==> src/rtl/lcd_frac_clkdiv.sv <==
// lcd_frac_clkdiv: fractional clock-enable generator for the LCD pixel path.
// A first-order phase accumulator emits a single-cycle clk_en strobe at an
// average rate of NUM/DEN per hclkin cycle. Ratio updates are handshaked in,
// held pending, and applied only on a period boundary so no runt period occurs.
// Optional macro LCD_FRAC_CLKDIV_CLKDIV_OUT_EN builds the near-50% clk_div
// level; without it clk_div is tied low.
module lcd_frac_clkdiv #(
    parameter int ACC_W   = 16,
    parameter int DEF_NUM = 2,
    parameter int DEF_DEN = 7
) (
    input  logic             hclkin,
    input  logic             reset,
    input  logic             enable,
    input  logic             cfg_valid,
    input  logic [ACC_W-1:0] cfg_num,
    input  logic [ACC_W-1:0] cfg_den,
    output logic             cfg_ready,
    output logic             cfg_applied,
    output logic             cfg_err,
    output logic             clk_en,
    output logic             clk_div
);

    // A ratio is usable only when 0 < num <= den (which also excludes den = 0).
    function automatic logic ratio_legal(input logic [ACC_W-1:0] n, input logic [ACC_W-1:0] d);
        return (n != '0) && (n <= d);
    endfunction

    logic [ACC_W-1:0] acc_q, acc_d;
    logic [ACC_W-1:0] num_q, num_d;
    logic [ACC_W-1:0] den_q, den_d;
    logic [ACC_W-1:0] pnum_q, pnum_d;
    logic [ACC_W-1:0] pden_q, pden_d;
    logic             pend_q, pend_d;
    logic             clk_en_q, clk_en_d;
    logic             applied_q, applied_d;
    logic             err_q, err_d;

    logic [ACC_W:0]   sum;
    logic [ACC_W-1:0] acc_wrap;
    logic             strobe;
    logic             xfer;
    logic             apply;

    // Accumulator step, handshake decode and apply-point selection.
    always_comb begin
        acc_d     = acc_q;
        num_d     = num_q;
        den_d     = den_q;
        pnum_d    = pnum_q;
        pden_d    = pden_q;
        pend_d    = pend_q;
        // One extra bit keeps acc + num exact; the wrapped value always fits
        // back in ACC_W bits because it is strictly below den.
        sum       = {1'b0, acc_q} + {1'b0, num_q};
        acc_wrap  = acc_q + num_q - den_q;
        strobe    = enable && (sum >= {1'b0, den_q});
        xfer      = cfg_valid && !pend_q;
        // pend_q is the registered flag, so a ratio accepted on a strobe
        // cycle waits for the following boundary.
        apply     = pend_q && (strobe || !enable);
        clk_en_d  = strobe;
        applied_d = apply;
        err_d     = xfer && !ratio_legal(cfg_num, cfg_den);

        if (!enable) begin
            acc_d = '0;
        end else if (strobe) begin
            acc_d = acc_wrap;
        end else begin
            acc_d = sum[ACC_W-1:0];
        end

        if (apply) begin
            num_d  = pnum_q;
            den_d  = pden_q;
            acc_d  = '0;
            pend_d = 1'b0;
        end

        if (xfer && ratio_legal(cfg_num, cfg_den)) begin
            pend_d = 1'b1;
            pnum_d = cfg_num;
            pden_d = cfg_den;
        end
    end

    // State and registered outputs; reset drops any pending ratio.
    always_ff @(posedge hclkin) begin
        if (reset) begin
            acc_q     <= '0;
            num_q     <= ACC_W'(DEF_NUM);
            den_q     <= ACC_W'(DEF_DEN);
            pnum_q    <= '0;
            pden_q    <= '0;
            pend_q    <= 1'b0;
            clk_en_q  <= 1'b0;
            applied_q <= 1'b0;
            err_q     <= 1'b0;
        end else begin
            acc_q     <= acc_d;
            num_q     <= num_d;
            den_q     <= den_d;
            pnum_q    <= pnum_d;
            pden_q    <= pden_d;
            pend_q    <= pend_d;
            clk_en_q  <= clk_en_d;
            applied_q <= applied_d;
            err_q     <= err_d;
        end
    end

    assign cfg_ready   = !pend_q;
    assign cfg_applied = applied_q;
    assign cfg_err     = err_q;
    assign clk_en      = clk_en_q;

`ifdef LCD_FRAC_CLKDIV_CLKDIV_OUT_EN
    logic             clk_div_q, clk_div_d;
    logic [ACC_W:0]   half_den;

    // Divided level: high while the upcoming phase sits in the lower half of the period.
    always_comb begin
        half_den  = ({1'b0, den_d} + {{ACC_W{1'b0}}, 1'b1}) >> 1;
        clk_div_d = enable && ({1'b0, acc_d} < half_den);
    end

    // Register the divided level alongside clk_en.
    always_ff @(posedge hclkin) begin
        if (reset) begin
            clk_div_q <= 1'b0;
        end else begin
            clk_div_q <= clk_div_d;
        end
    end

    assign clk_div = clk_div_q;
`else
    assign clk_div = 1'b0;
`endif

endmodule

==> config.mk <==
export PLATFORM = asap7
export DESIGN_NAME = lcd_frac_clkdiv
export DESIGN_NICKNAME = d
export VERILOG_FILES = /design/src/rtl/lcd_frac_clkdiv.sv
export SDC_FILE = /design/constraint.sdc
export NUM_CORES = 1
export LEC_CHECK = 0
export BUFFER_PORTS_ARGS = -buffer_cell BUFx2_ASAP7_75t_R
export CORE_MARGIN = 1.5
export CORE_UTILIZATION = 45
export CORNER = TC
export CTS_CLUSTER_SIZE = 25
export DETAILED_ROUTE_END_ITERATION = 8
export PLACE_DENSITY = 0.66
export SLEW_MARGIN = 15
export SYNTH_ARGS = -nofsm -noshare
export SYNTH_HDL_FRONTEND = slang
export SYNTH_SLANG_ARGS = --single-unit
==> constraint.sdc <==
# times in ps, capacitances in fF
create_clock -name hclkin -period 574 [get_ports hclkin]
set_clock_uncertainty 5 [all_clocks]
set_input_delay 114.8 -clock hclkin [delete_from_list [all_inputs] [get_ports hclkin]]
set_output_delay 114.8 -clock hclkin [all_outputs]
set_load 5 [all_outputs]
### After elaboration in Yosys (flattened, before gate mapping)

Index checks and enable logic that the tools add are counted.

| word-level totals | value |
|---|---|
| register bits | 84 |
| latch bits | 0 |
| bits in writable memories | 0 |
| ROM bits | 0 |
| input port bits | 36 |
| logic and storage cells | 31 |
| memories kept | 0 |

| operators by class | value |
|---|---|
| add/subtract/negate cells | 3 |
| multiply operators | 0 |
| div/mod/pow operators | 0 |
| magnitude comparators | 2 |
| equal/unequal tests | 0 |
| shift-type cells | 0 |
| mux-type cells | 3 |
| bitwise operators | 1 |
| reduce and logical (&&, ||, !) cells | 13 |

Operators by type and width:

| kind | number |
|---|---|
| $add A16 B16 Y17 | 1 |
| $ge A17 B16 Y1 | 1 |
| $add A16 B16 Y16 | 1 |
| $le A16 B16 Y1 | 1 |
| $mux W16 | 1 |
| $reduce_bool A16 Y1 | 1 |
| $sub A16 B16 Y16 | 1 |
| $logic_and A1 B1 Y1 | 6 |
| $logic_not A1 Y1 | 3 |
| $reduce_or A3 Y1 | 1 |
| $mux W1 | 2 |
| $reduce_bool A2 Y1 | 1 |
| $logic_or A1 B1 Y1 | 1 |
| $not A1 Y1 | 1 |

### Depth between registers and ports, before layout

Gate-level depths: netlist of run 1.

| logic depth | value |
|---|---|
| depth after elaboration | 7 |
| gate-level depth with buffers | 18 |

### Least setup slack after synthesis of run 1

Ideal clock, no wire load.

| timing path | value |
|---|---|
| path type | reg-to-reg |
| from | reg den_q[1] |
| to | reg acc_q[14] |
| arrival | 583.9 ps |
| required time | 548.6 ps |
| slack | -35.3 ps |
| cell stages (with the launch flop) | 18 |
| path through | DFFHQNx1 -> INVx1 -> FAx1 -> FAx1 -> FAx1 -> INVx1 -> FAx1 -> MAJx2 -> MAJx2 -> MAJx2 -> MAJx2 -> OR4x1 -> AND5x1 -> OR3x1 -> MAJx2 -> MAJx2 -> XNOR2x2 -> AO32x1 |

| between the ends | value |
|---|---|
| longest elaborated chain between the ends | 5 |
| elaborated cells between the ends (all ways) | 7 |
| those cells by class | 1 x add/sub; 1 x order compare; 1 x mux; 4 x reduce/logical |

RTL lines:

| what | RTL line | RTL |
|---|---|---|
| start, declared | 32 | `logic [ACC_W-1:0] den_q, den_d;` |
| start signal, assigned | 94 | `den_q <= ACC_W'(DEF_DEN);` |
| start signal, assigned | 104 | `den_q <= den_d;` |
| $ge A17 B16 Y1 | 58 | `strobe = enable && (sum >= {1'b0, den_q});` |
| $logic_and A1 B1 Y1 | 58 |  |
| $logic_or A1 B1 Y1 | 62 | `apply = pend_q && (strobe \|\| !enable);` |
| $logic_and A1 B1 Y1 | 62 |  |
| $reduce_or A3 Y1 (no line) | - |  |
| end signal, assigned | 92 | `acc_q <= '0;` |
| end signal, assigned | 102 | `acc_q <= acc_d;` |
| end, declared | 30 | `logic [ACC_W-1:0] acc_q, acc_d;` |

Parallel ways exist; a longest one is shown, timed or not.
A chain may end at the register's enable or synchronous reset.

### Worst setup path after layout of run 1

Ends and elaborated chain as after synthesis.

==> out/results.ini, run 1 <==
[outcome]
status=finished with violations
violations=setup timing

[sta]
worst_slew_pin_slew_ps=147
clock.fmax_mhz=1640
rsz0062_at_grt=true
finalCritPeriodShare_pct=106
hold_violations=0
setup_viol=2
fin_crit_ps=608
relSlewSlack_pct=54.2
maxSlewViolCount=0
layout_setup_ws_ps=-34.3

[cells_and_area]
area_growth_pct=9.76
final_util_pct=50.4
drive_gt1_share_pct=50.4
final_cell_count_no_fill=918
insertedDiodeCount=0
fillers=1050
most-common-layout-cells=INVx1, OA211x2, DFFHQNx1
nets=861
final_common_cell=INVx1
design_area_um2=104

[critical_path]
path_common_cell=MAJx2
critPathSlowestCell=FAx1
critPathRequiredTime_ps=624
start_kind=flip-flop
crit_chain=INVx1 -> FAx1 -> FAx1 -> FAx1 -> INVx1 -> FAx1 -> MAJx2 -> MAJx2 -> MAJx2 -> MAJx2 -> OR4x1 -> AND5x1 -> OR3x1 -> MAJx2 -> MAJx2 -> XNOR2x2 -> AO32x1
crit_type=reg -> reg
crit_path_max_fanout=5
max_stage_delay_ps=59
end_kind=flip-flop
cp.arrival_ps=658

[placement]
place_congestion=0.577
dpl.cell_count=897
placed_area_um2=101
io_buffers=39
dp_hpwl_um=1520

[job]
drv_cap=0

[power]
p_per_area_nw_per_um2=13000
p_leak_nw=94.2
ir_drop_mv=3.30
total_power_mw=1.36

[hold_path]
hold_class=in -> reg

[yosys]
syn_area_um2=95.0
ys_ff_latch=84
synth_cells=745
netlist.area_leader.share_pct=25.8
avgSynthCellArea_um2=0.128
yosysSeqAreaShare_pct=25.8
synth_top_area_cell=DFFHQNx1
synthDistinctLibCells=43
synth.area.top_cells=DFFHQNx1, OA211x2, XNOR2x2, OR2x2, NAND2x1
syn-num-nets=799
ys_warn_count=1
ys_async_sr_fraction_pct=0
synthFlopType=DFFHQNx1

[global_route]
grt_usage_pct=7.33
grt_pass1_wl_um=2980
grt_pass1_vias=6205
gr-total-overflow=0
grt_max_degree=63

[detailed_routing]
drc=0
num_vias=6753
routed_wl_um=1850
dr.pass1.iters=4
drt_iter0_markers=166
vias_per_cell=7.36
post_drt_wl_per_cell_um=2.01
final_antenna_net_count=0

[clock_tree]
hold_buffers=0
clockRootBuffer=BUFx4
path_clk_slew_ps=32
cts_made_buffers=9
htreeDepth=3
cts_sinks=84
cts_tree=done
clk_latency_ps=68
clock_path_buffers=2

[floorplan]
core_area_um2=207
dieArea_um2=307
io_pins=41
die_h_um=17.5
start_util_pct=45.9
die_w_um=17.5
rows=53

[state kept, by name, summed over array words and instances, names as in the netlist]
name,flops
clk_en,1
num_q,16
pend_q,1
cfg_applied,1
den_q,16
cfg_err,1
pden_q,16
pnum_q,16
acc_q,16
[worst max-delay path, delay by kind of cell, from the launching register on]
kind | cells | cell delay [ps]
adders and majority gates | 10 | 348
and+or+nand+nor | 3 | 93
DFF | 1 | 58
buffers and inverters | 2 | 39
xor gates and xnor gates | 1 | 29
AOI/OAI and AO/OA | 1 | 23
[metal layers]
metal  up-vias  track usage, %  routed length, um
M5           0            1.71                 31
M4          22            1.60                156
M2        3804            17.8                763
M7           -               0                  0
M3         289            14.5                895
M6           0               0                  0
M1        2638               -                  -
[where the power goes]
group          total [mW]  switching [mW]  internal [mW]
sequential          0.280          0.0394          0.240
combinational       0.949           0.419          0.530
clock               0.131          0.0714         0.0594
[stage by stage]
step | hold slack [ps] | TNS, ps | setup WS, ps
global route | 55.8 | -124 | -61.4
detailed placement | 70.5 | -68.9 | -55.2
CTS | 56.7 | -101 | -52.4
finish | 58.6 | -53.4 | -34.3
floorplan | 67.8 | -35.3 | -35.3
global placement | 70.6 | -53.3 | -46.8
[cells by family after synthesis]
| kind of cell | share of synthesized area (%) |
|---|---|
| other | 0.0460 |
| and+or+nand+nor | 20.4 |
| buffers and inverters | 8.50 |
| DFF | 25.8 |
| xor gates and xnor gates | 12.8 |
| adders and majority gates | 7.46 |
| AOI/OAI and AO/OA | 25.0 |
[repair_timing]
action | 4_1_cts | 5_1_grt
setup buffers | 5 | 3
resized for setup | 0 | 2
pin swaps | 19 | 11
endpoints found under the setup margin | 3 | 11
cloned | 0 | 0
[final cells by class]
| type | instances | area [um2] | area share, % |
|---|---|---|---|
| clock buffers | 11 | 1.56 | 1.50 |
| clock inverters | 5 | 0.802 | 0.769 |
| inverters | 102 | 4.46 | 4.28 |
| multi-input cells | 520 | 62.4 | 59.8 |
| flip-flops and latches | 84 | 24.5 | 23.5 |
| well taps | 106 | 3.09 | 2.96 |
| tie cells | 1 | 0.0437 | 0.0419 |
| repair buffers | 89 | 7.42 | 7.12 |
[synth_stat cells, drive strengths merged, types with 5 or more instances]
library cell  count
AOI211           10
NAND2            59
XNOR2            55
OR2              61
OA211            88
AOI22             6
AND4             10
OAI22             8
OA22              5
MAJ              26
FA               18
OR3              14
DFFHQN           84
AOI21             6
OA21             14
AND2             27
OR4              15
INV             102
AO21             21
NOR2             13
AO22              7
AND3              5
BUF              38
XOR2             20
[final timing paths]
check	start	endpoint	slack [ps]	cells past startpoint
worst max-delay path	den_q[1]$_SDFFE_PP1P_	acc_q[14]$_SDFF_PP0_	-34	17
worst min-delay path	cfg_valid	cfg_err$_SDFF_PP0_	59	2
worst max register to register	den_q[1]$_SDFFE_PP1P_	acc_q[14]$_SDFF_PP0_	-34	17
worst min register to register	pnum_q[6]$_SDFFE_PP0P_	num_q[6]$_SDFFE_PP0P_	66	2
(Power assumes the default switching activity.)
==> run 2: changes to the inputs <==
--- a/config.mk
+++ b/config.mk
@@ -11,7 +11,6 @@
 export CORNER = TC
 export CTS_CLUSTER_SIZE = 25
 export DETAILED_ROUTE_END_ITERATION = 8
-export PLACE_DENSITY = 0.66
 export SLEW_MARGIN = 15
 export SYNTH_ARGS = -nofsm -noshare
 export SYNTH_HDL_FRONTEND = slang
==> constraint.sdc (replaced) <==
# times in ps, capacitances in fF
create_clock -name hclkin -period 780 [get_ports hclkin]
set_clock_uncertainty 5 [all_clocks]
set_input_delay 78 -clock hclkin [delete_from_list [all_inputs] [get_ports hclkin]]
set_output_delay 78 -clock hclkin [all_outputs]
set_load 5 [all_outputs]
==> run 2 against run 1 <==
  * The flow now finishes without violations
  * Final cell count down 5.2%
  * Critical endpoint is now acc_q[15]$_SDFF_PP0_
  * Core utilization is 2.2 points lower
  * Setup slack gained 170 ps
  * Hold slack got worse by 38 ps
  * Sequential power decreased by 21%
  * Clock-buffer cell count is 1 lower
  * Global-route usage about the same
==> out/results.ini, run 2 (same netlist as run 1, synthesis figures left out) <==
[sta]
maxSlewViolCount=0
worst_slew_pin_slew_ps=245
setup_viol=0
rsz0062_at_grt=false
fin_crit_ps=648
relSlewSlack_pct=23.6
clock.fmax_mhz=1540
tns_ps=0
finalCritPeriodShare_pct=83.1
hold_violations=0

[clock_tree]
path_clk_slew_ps=29
cts_tree=done
clockRootBuffer=BUFx4
cts_made_buffers=9
cts_setup_buffers=0
clock_path_buffers=2
clk_latency_ps=67
cts_sinks=84
htreeDepth=3
hold_buffers=0
cts_resized=0

[floorplan]
rows=53
start_util_pct=45.9
io_pins=41
core_area_um2=207
die_h_um=17.5
dieArea_um2=307
die_w_um=17.5

[cells_and_area]
drive_gt1_share_pct=47.1
most-common-layout-cells=INVx1, OA211x2, DFFHQNx1
multi_input_area_um2=62.4
area_growth_pct=5.06
insertedDiodeCount=0
final_common_cell=INVx1
fillers=1074
final-seq-area_um2=24.5
nets=813
final_cell_count_no_fill=870

[critical_path]
critPathRequiredTime_ps=830
crit_path_max_fanout=10
crit_type=reg -> reg
reg2reg_from=num_q[8]$_SDFFE_PP0P_
start_kind=flip-flop
cp.arrival_ps=698
end_kind=flip-flop
r2r_slack_ps=132
timing.rr.end=acc_q[15]$_SDFF_PP0_
ff2ff_path_depth=11

[global_route]
grt_usage_pct=7.28
grt_pass1_vias=5956
grt_pass1_wl_um=2900
gr-total-overflow=0
grt_max_degree=63

[detailed_routing]
drt_iter0_markers=176
dr.pass1.iters=4
routed_wl_um=1840
wl_m3_um=870
num_vias=6481
post_drt_wl_per_cell_um=2.11
route.top_layer_used=M5
vias_per_cell=7.45
drt-m2-wl_um=786
dr_wl_m4_um=160
drc=0
final_antenna_net_count=0

[power]
p_clk_share_pct=8.8
seqPwrFrac_pct=23.6
combPwrFrac_pct=67.6
sw_frac_of_total_pct=40.4
p_int_mw=0.554
p_leak_nw=85.2
p_switching_mw=0.376
p_per_area_nw_per_um2=9320
ir_drop_mv=2.12
total_power_mw=0.930

[outcome]
status=complete, no violations

[placement]
dpl.cell_count=854
dp_hpwl_um=1450
place_congestion=0.572
io_buffers=39

[hold_path]
hold_depth=2
hold_class=in -> reg
hold_end=cfg_err$_SDFF_PP0_
worstHoldStart=cfg_valid

[job]
drv_cap=0

==> run 2: worst max-delay path: stages (launching register included) <==
cell	delay, ps
DFFHQNx1	95
FAx1	195
OA211x2	68
OA211x2	33
OA22x2	27
OR2x2	25
OA211x2	35
AO221x1	39
MAJx2	32
MAJx2	29
XNOR2x2	29
OA211x2	24
==> run 2: worst max path at each step <==
| stage | startpoint | endpoint | slack, ps | cells after the start |
|---|---|---|---|---|
| after global placement | num_q[8]$_SDFFE_PP0P_ | acc_q[15]$_SDFF_PP0_ | 142 | 11 |
| final | num_q[8]$_SDFFE_PP0P_ | acc_q[15]$_SDFF_PP0_ | 132 | 11 |
| after global routing | den_q[1]$_SDFFE_PP1P_ | acc_q[14]$_SDFF_PP0_ | 109 | 17 |
| after floorplan | den_q[1]$_SDFFE_PP1P_ | acc_q[14]$_SDFF_PP0_ | 171 | 17 |
| after detailed placement | num_q[8]$_SDFFE_PP0P_ | acc_q[15]$_SDFF_PP0_ | 132 | 11 |
| after CTS | num_q[8]$_SDFFE_PP0P_ | acc_q[15]$_SDFF_PP0_ | 132 | 11 |
==> run 2: power by group through the flow <==
stage / Combinational, mW / Clock, mW / Sequential, mW
5_1_grt: 0.658 / 0.0867 / 0.222
2_1_floorplan: 0.596 / 0 / 0.212
6_report: 0.629 / 0.0816 / 0.220
4_1_cts: 0.630 / 0.0835 / 0.220
3_3_place_gp: 0.624 / 0 / 0.225
3_5_place_dp: 0.628 / 0 / 0.226
==> run 2: per-stage QoR <==
| step | utilization, % | cell area, um2 | hold slack, ps | setup slack [ps] |
|---|---|---|---|---|
| detailed placement | 47.1 | 97.5 | 70.8 | 132 |
| floorplan | - | 95.0 | 67.8 | 171 |
| CTS | 48.2 | 99.8 | 18.5 | 132 |
| finish | 48.2 | 99.8 | 20.8 | 132 |
| global placement | 47.1 | 97.5 | 70.4 | 142 |
| global route | 48.2 | 99.8 | 17.2 | 109 |
==> run 2: final cells by class <==
| cell class | count | share of cell area [%] |
|---|---|---|
| Tie cell | 1 | 0.0438 |
| Clock inverter | 6 | 1.29 |
| Tap cell | 106 | 3.10 |
| Timing Repair Buffer | 41 | 3.02 |
| Multi-Input combinational cell | 520 | 62.5 |
| Sequential cell | 84 | 24.5 |
| Clock buffer | 10 | 1.04 |
| Inverter | 102 | 4.47 |
==> run 2: layer usage <==
metal / track usage, % / vias up
M5: 1.35 / 0
M6: 0 / 0
M3: 14.4 / 289
M7: 0 / -
M2: 18.0 / 3633
M4: 1.65 / 17
M1: - / 2542
==> run 3: changes to the inputs <==
--- a/config.mk
+++ b/config.mk
@@ -11,6 +11,7 @@
 export CORNER = TC
 export CTS_CLUSTER_SIZE = 25
 export DETAILED_ROUTE_END_ITERATION = 8
+export PLACE_DENSITY = 0.66
 export SLEW_MARGIN = 15
 export SYNTH_ARGS = -nofsm -noshare
 export SYNTH_HDL_FRONTEND = slang
==> constraint.sdc (replaced) <==
# times in ps, capacitances in fF
create_clock -name hclkin -period 560 [get_ports hclkin]
set_clock_uncertainty 5 [all_clocks]
set_input_delay 56 -clock hclkin [delete_from_list [all_inputs] [get_ports hclkin]]
set_output_delay 56 -clock hclkin [all_outputs]
set_load 5 [all_outputs]
==> run 3 against run 2 <==
  * The run now ends with setup timing unresolved
  * Setup slack lost 190 ps
  * Die area unchanged
  * Register-to-register slack lost 190 ps
  * Critical path depth up 6
  * Core utilization grew 2.8 points
  * Power increased by 51%
  * Final cell count grew 6.8%
  * Sequential share of layout area is 1.3 points lower
  * Clock-buffer cell count is 2 higher
  * Critical path type unchanged
  * Largest cell class unchanged
==> out/results.ini, run 3 (same netlist as run 1, synthesis figures left out) <==
[clock_tree]
cts_made_buffers=9
clock_path_buffers=2
cts_sinks=84
clk_latency_ps=66
htreeDepth=3
path_clk_slew_ps=29
clockRootBuffer=BUFx4
cts_tree=done

[power]
total_power_mw=1.40
sw_frac_of_total_pct=38.8
seqPwrFrac_pct=20.5
ir_drop_mv=3.06
p_per_area_nw_per_um2=13300
p_int_mw=0.858
p_leak_nw=96.3
combPwrFrac_pct=70.9
p_switching_mw=0.545
p_clk_share_pct=8.6

[sta]
layout_setup_ws_ps=-54.7
hold_violations=0
maxSlewViolCount=0
rsz0062_at_grt=true
finalCritPeriodShare_pct=110
worst_slew_pin_slew_ps=119
tns_ps=-105
relSlewSlack_pct=62.8
fin_hold_ws_ps=11.7
fin_crit_ps=615
setup_viol=3
clock.fmax_mhz=1630

[critical_path]
start_kind=flip-flop
end_kind=flip-flop
cp.arrival_ps=664
crit_path_max_fanout=5
critPathRequiredTime_ps=609
crit_type=reg -> reg

[cells_and_area]
final_common_cell=INVx1
drive_gt1_share_pct=51.2
multi_input_area_um2=62.5
final_util_pct=51.0
fillers=1046
design_area_um2=106
final-seq-area_um2=24.5
insertedDiodeCount=0
final_cell_count_no_fill=929
area_growth_pct=11.1
most-common-layout-cells=INVx1, OA211x2, DFFHQNx1
nets=872

[placement]
dp_hpwl_um=1490
dpl.cell_count=901
placed_area_um2=102
io_buffers=39
place_congestion=0.576
dp_slack_ps=-65.7

[floorplan]
io_pins=41
dieArea_um2=307
core_area_um2=207
die_w_um=17.5
start_util_pct=45.9
rows=53
die_h_um=17.5

[global_route]
gr-total-overflow=0
grt_max_degree=63
grt_usage_pct=7.22
grt_pass1_vias=6134
grt_pass1_wl_um=2930

[outcome]
violations=setup timing
status=finished with violations

[detailed_routing]
drt-m2-wl_um=744
routed_wl_um=1850
dr.pass1.iters=4
post_drt_wl_per_cell_um=1.99
final_antenna_net_count=0
wl_m3_um=903
drc=0
vias_per_cell=7.31
dr_wl_m4_um=173
drt_iter0_markers=190
num_vias=6792

[job]
drv_cap=0

[hold_path]
hold_class=in -> reg

## run 3: changes by cell type in the layout (fill, tap and decap cells not counted), moves of 2 or more
cell	delta
BUFx12f	+2
BUFx6f	+3
BUFx3	+51
BUFx10	+2
## run 3: layout make-up
type                       instances  share of cell area [%]
tap                              106                    2.93
clock inverter                     4                   0.801
inverter                         102                    4.24
tie                                1                  0.0414
multi-input combinational        521                    59.2
sequential                        84                    23.2
timing repair buffer              99                    8.18
clock buffer                      12                    1.37
## run 3: power groups by stage
stage	Sequential [mW]	Clock (mW)	Combinational, mW
5_1_grt	0.290	0.127	1.03
3_5_place_dp	0.295	0	0.953
2_1_floorplan	0.296	0	0.831
6_report	0.287	0.121	0.995
4_1_cts	0.287	0.122	0.973
3_3_place_gp	0.295	0	0.946
## run 3: path summary, 6_finish.rpt
path	startpoint	endpoint	slack [ps]	depth (start not counted)
worst max-delay path	den_q[1]$_SDFFE_PP1P_	acc_q[14]$_SDFF_PP0_	-55	17
worst min-delay path	reset	clk_en$_SDFF_PP0_	12	2
worst max register to register	den_q[1]$_SDFFE_PP1P_	acc_q[14]$_SDFF_PP0_	-55	17
worst min register to register	pnum_q[12]$_SDFFE_PP0P_	num_q[12]$_SDFFE_PP0P_	67	2
## run 3: timing repair
action / 4_1_cts / 5_1_grt
gates resized for setup: 0 / 5
setup endpoints to repair: 3 / 27
gates cloned: 0 / 2
pin swaps: 18 / 23
endpoints found under the hold margin: 1 / 0
setup buffers: 4 / 6
hold buffers: 1 / 0
## run 3: metal layers
layer | GRT usage [%] | vias up | part of all wire [%]
M7 | 0 | - | 0
M2 | 17.4 | 3748 | 40
M6 | 0 | 0 | 0
M1 | - | 2664 | -
M5 | 1.81 | 0 | 1.6
M3 | 14.4 | 352 | 49
M4 | 1.41 | 28 | 9.3
## run 3: worst max-delay path, cell delays in order, from the launching register on
cell	delay [ps]
DFFHQNx1	61
INVx2	15
FAx1	59
FAx1	47
FAx1	35
INVx1	21
FAx1	26
MAJx2	35
MAJx2	30
MAJx2	28
MAJx2	34
OR4x1	37
AND5x1	23
OR3x1	33
MAJx2	31
MAJx2	29
XNOR2x2	29
AO32x1	24
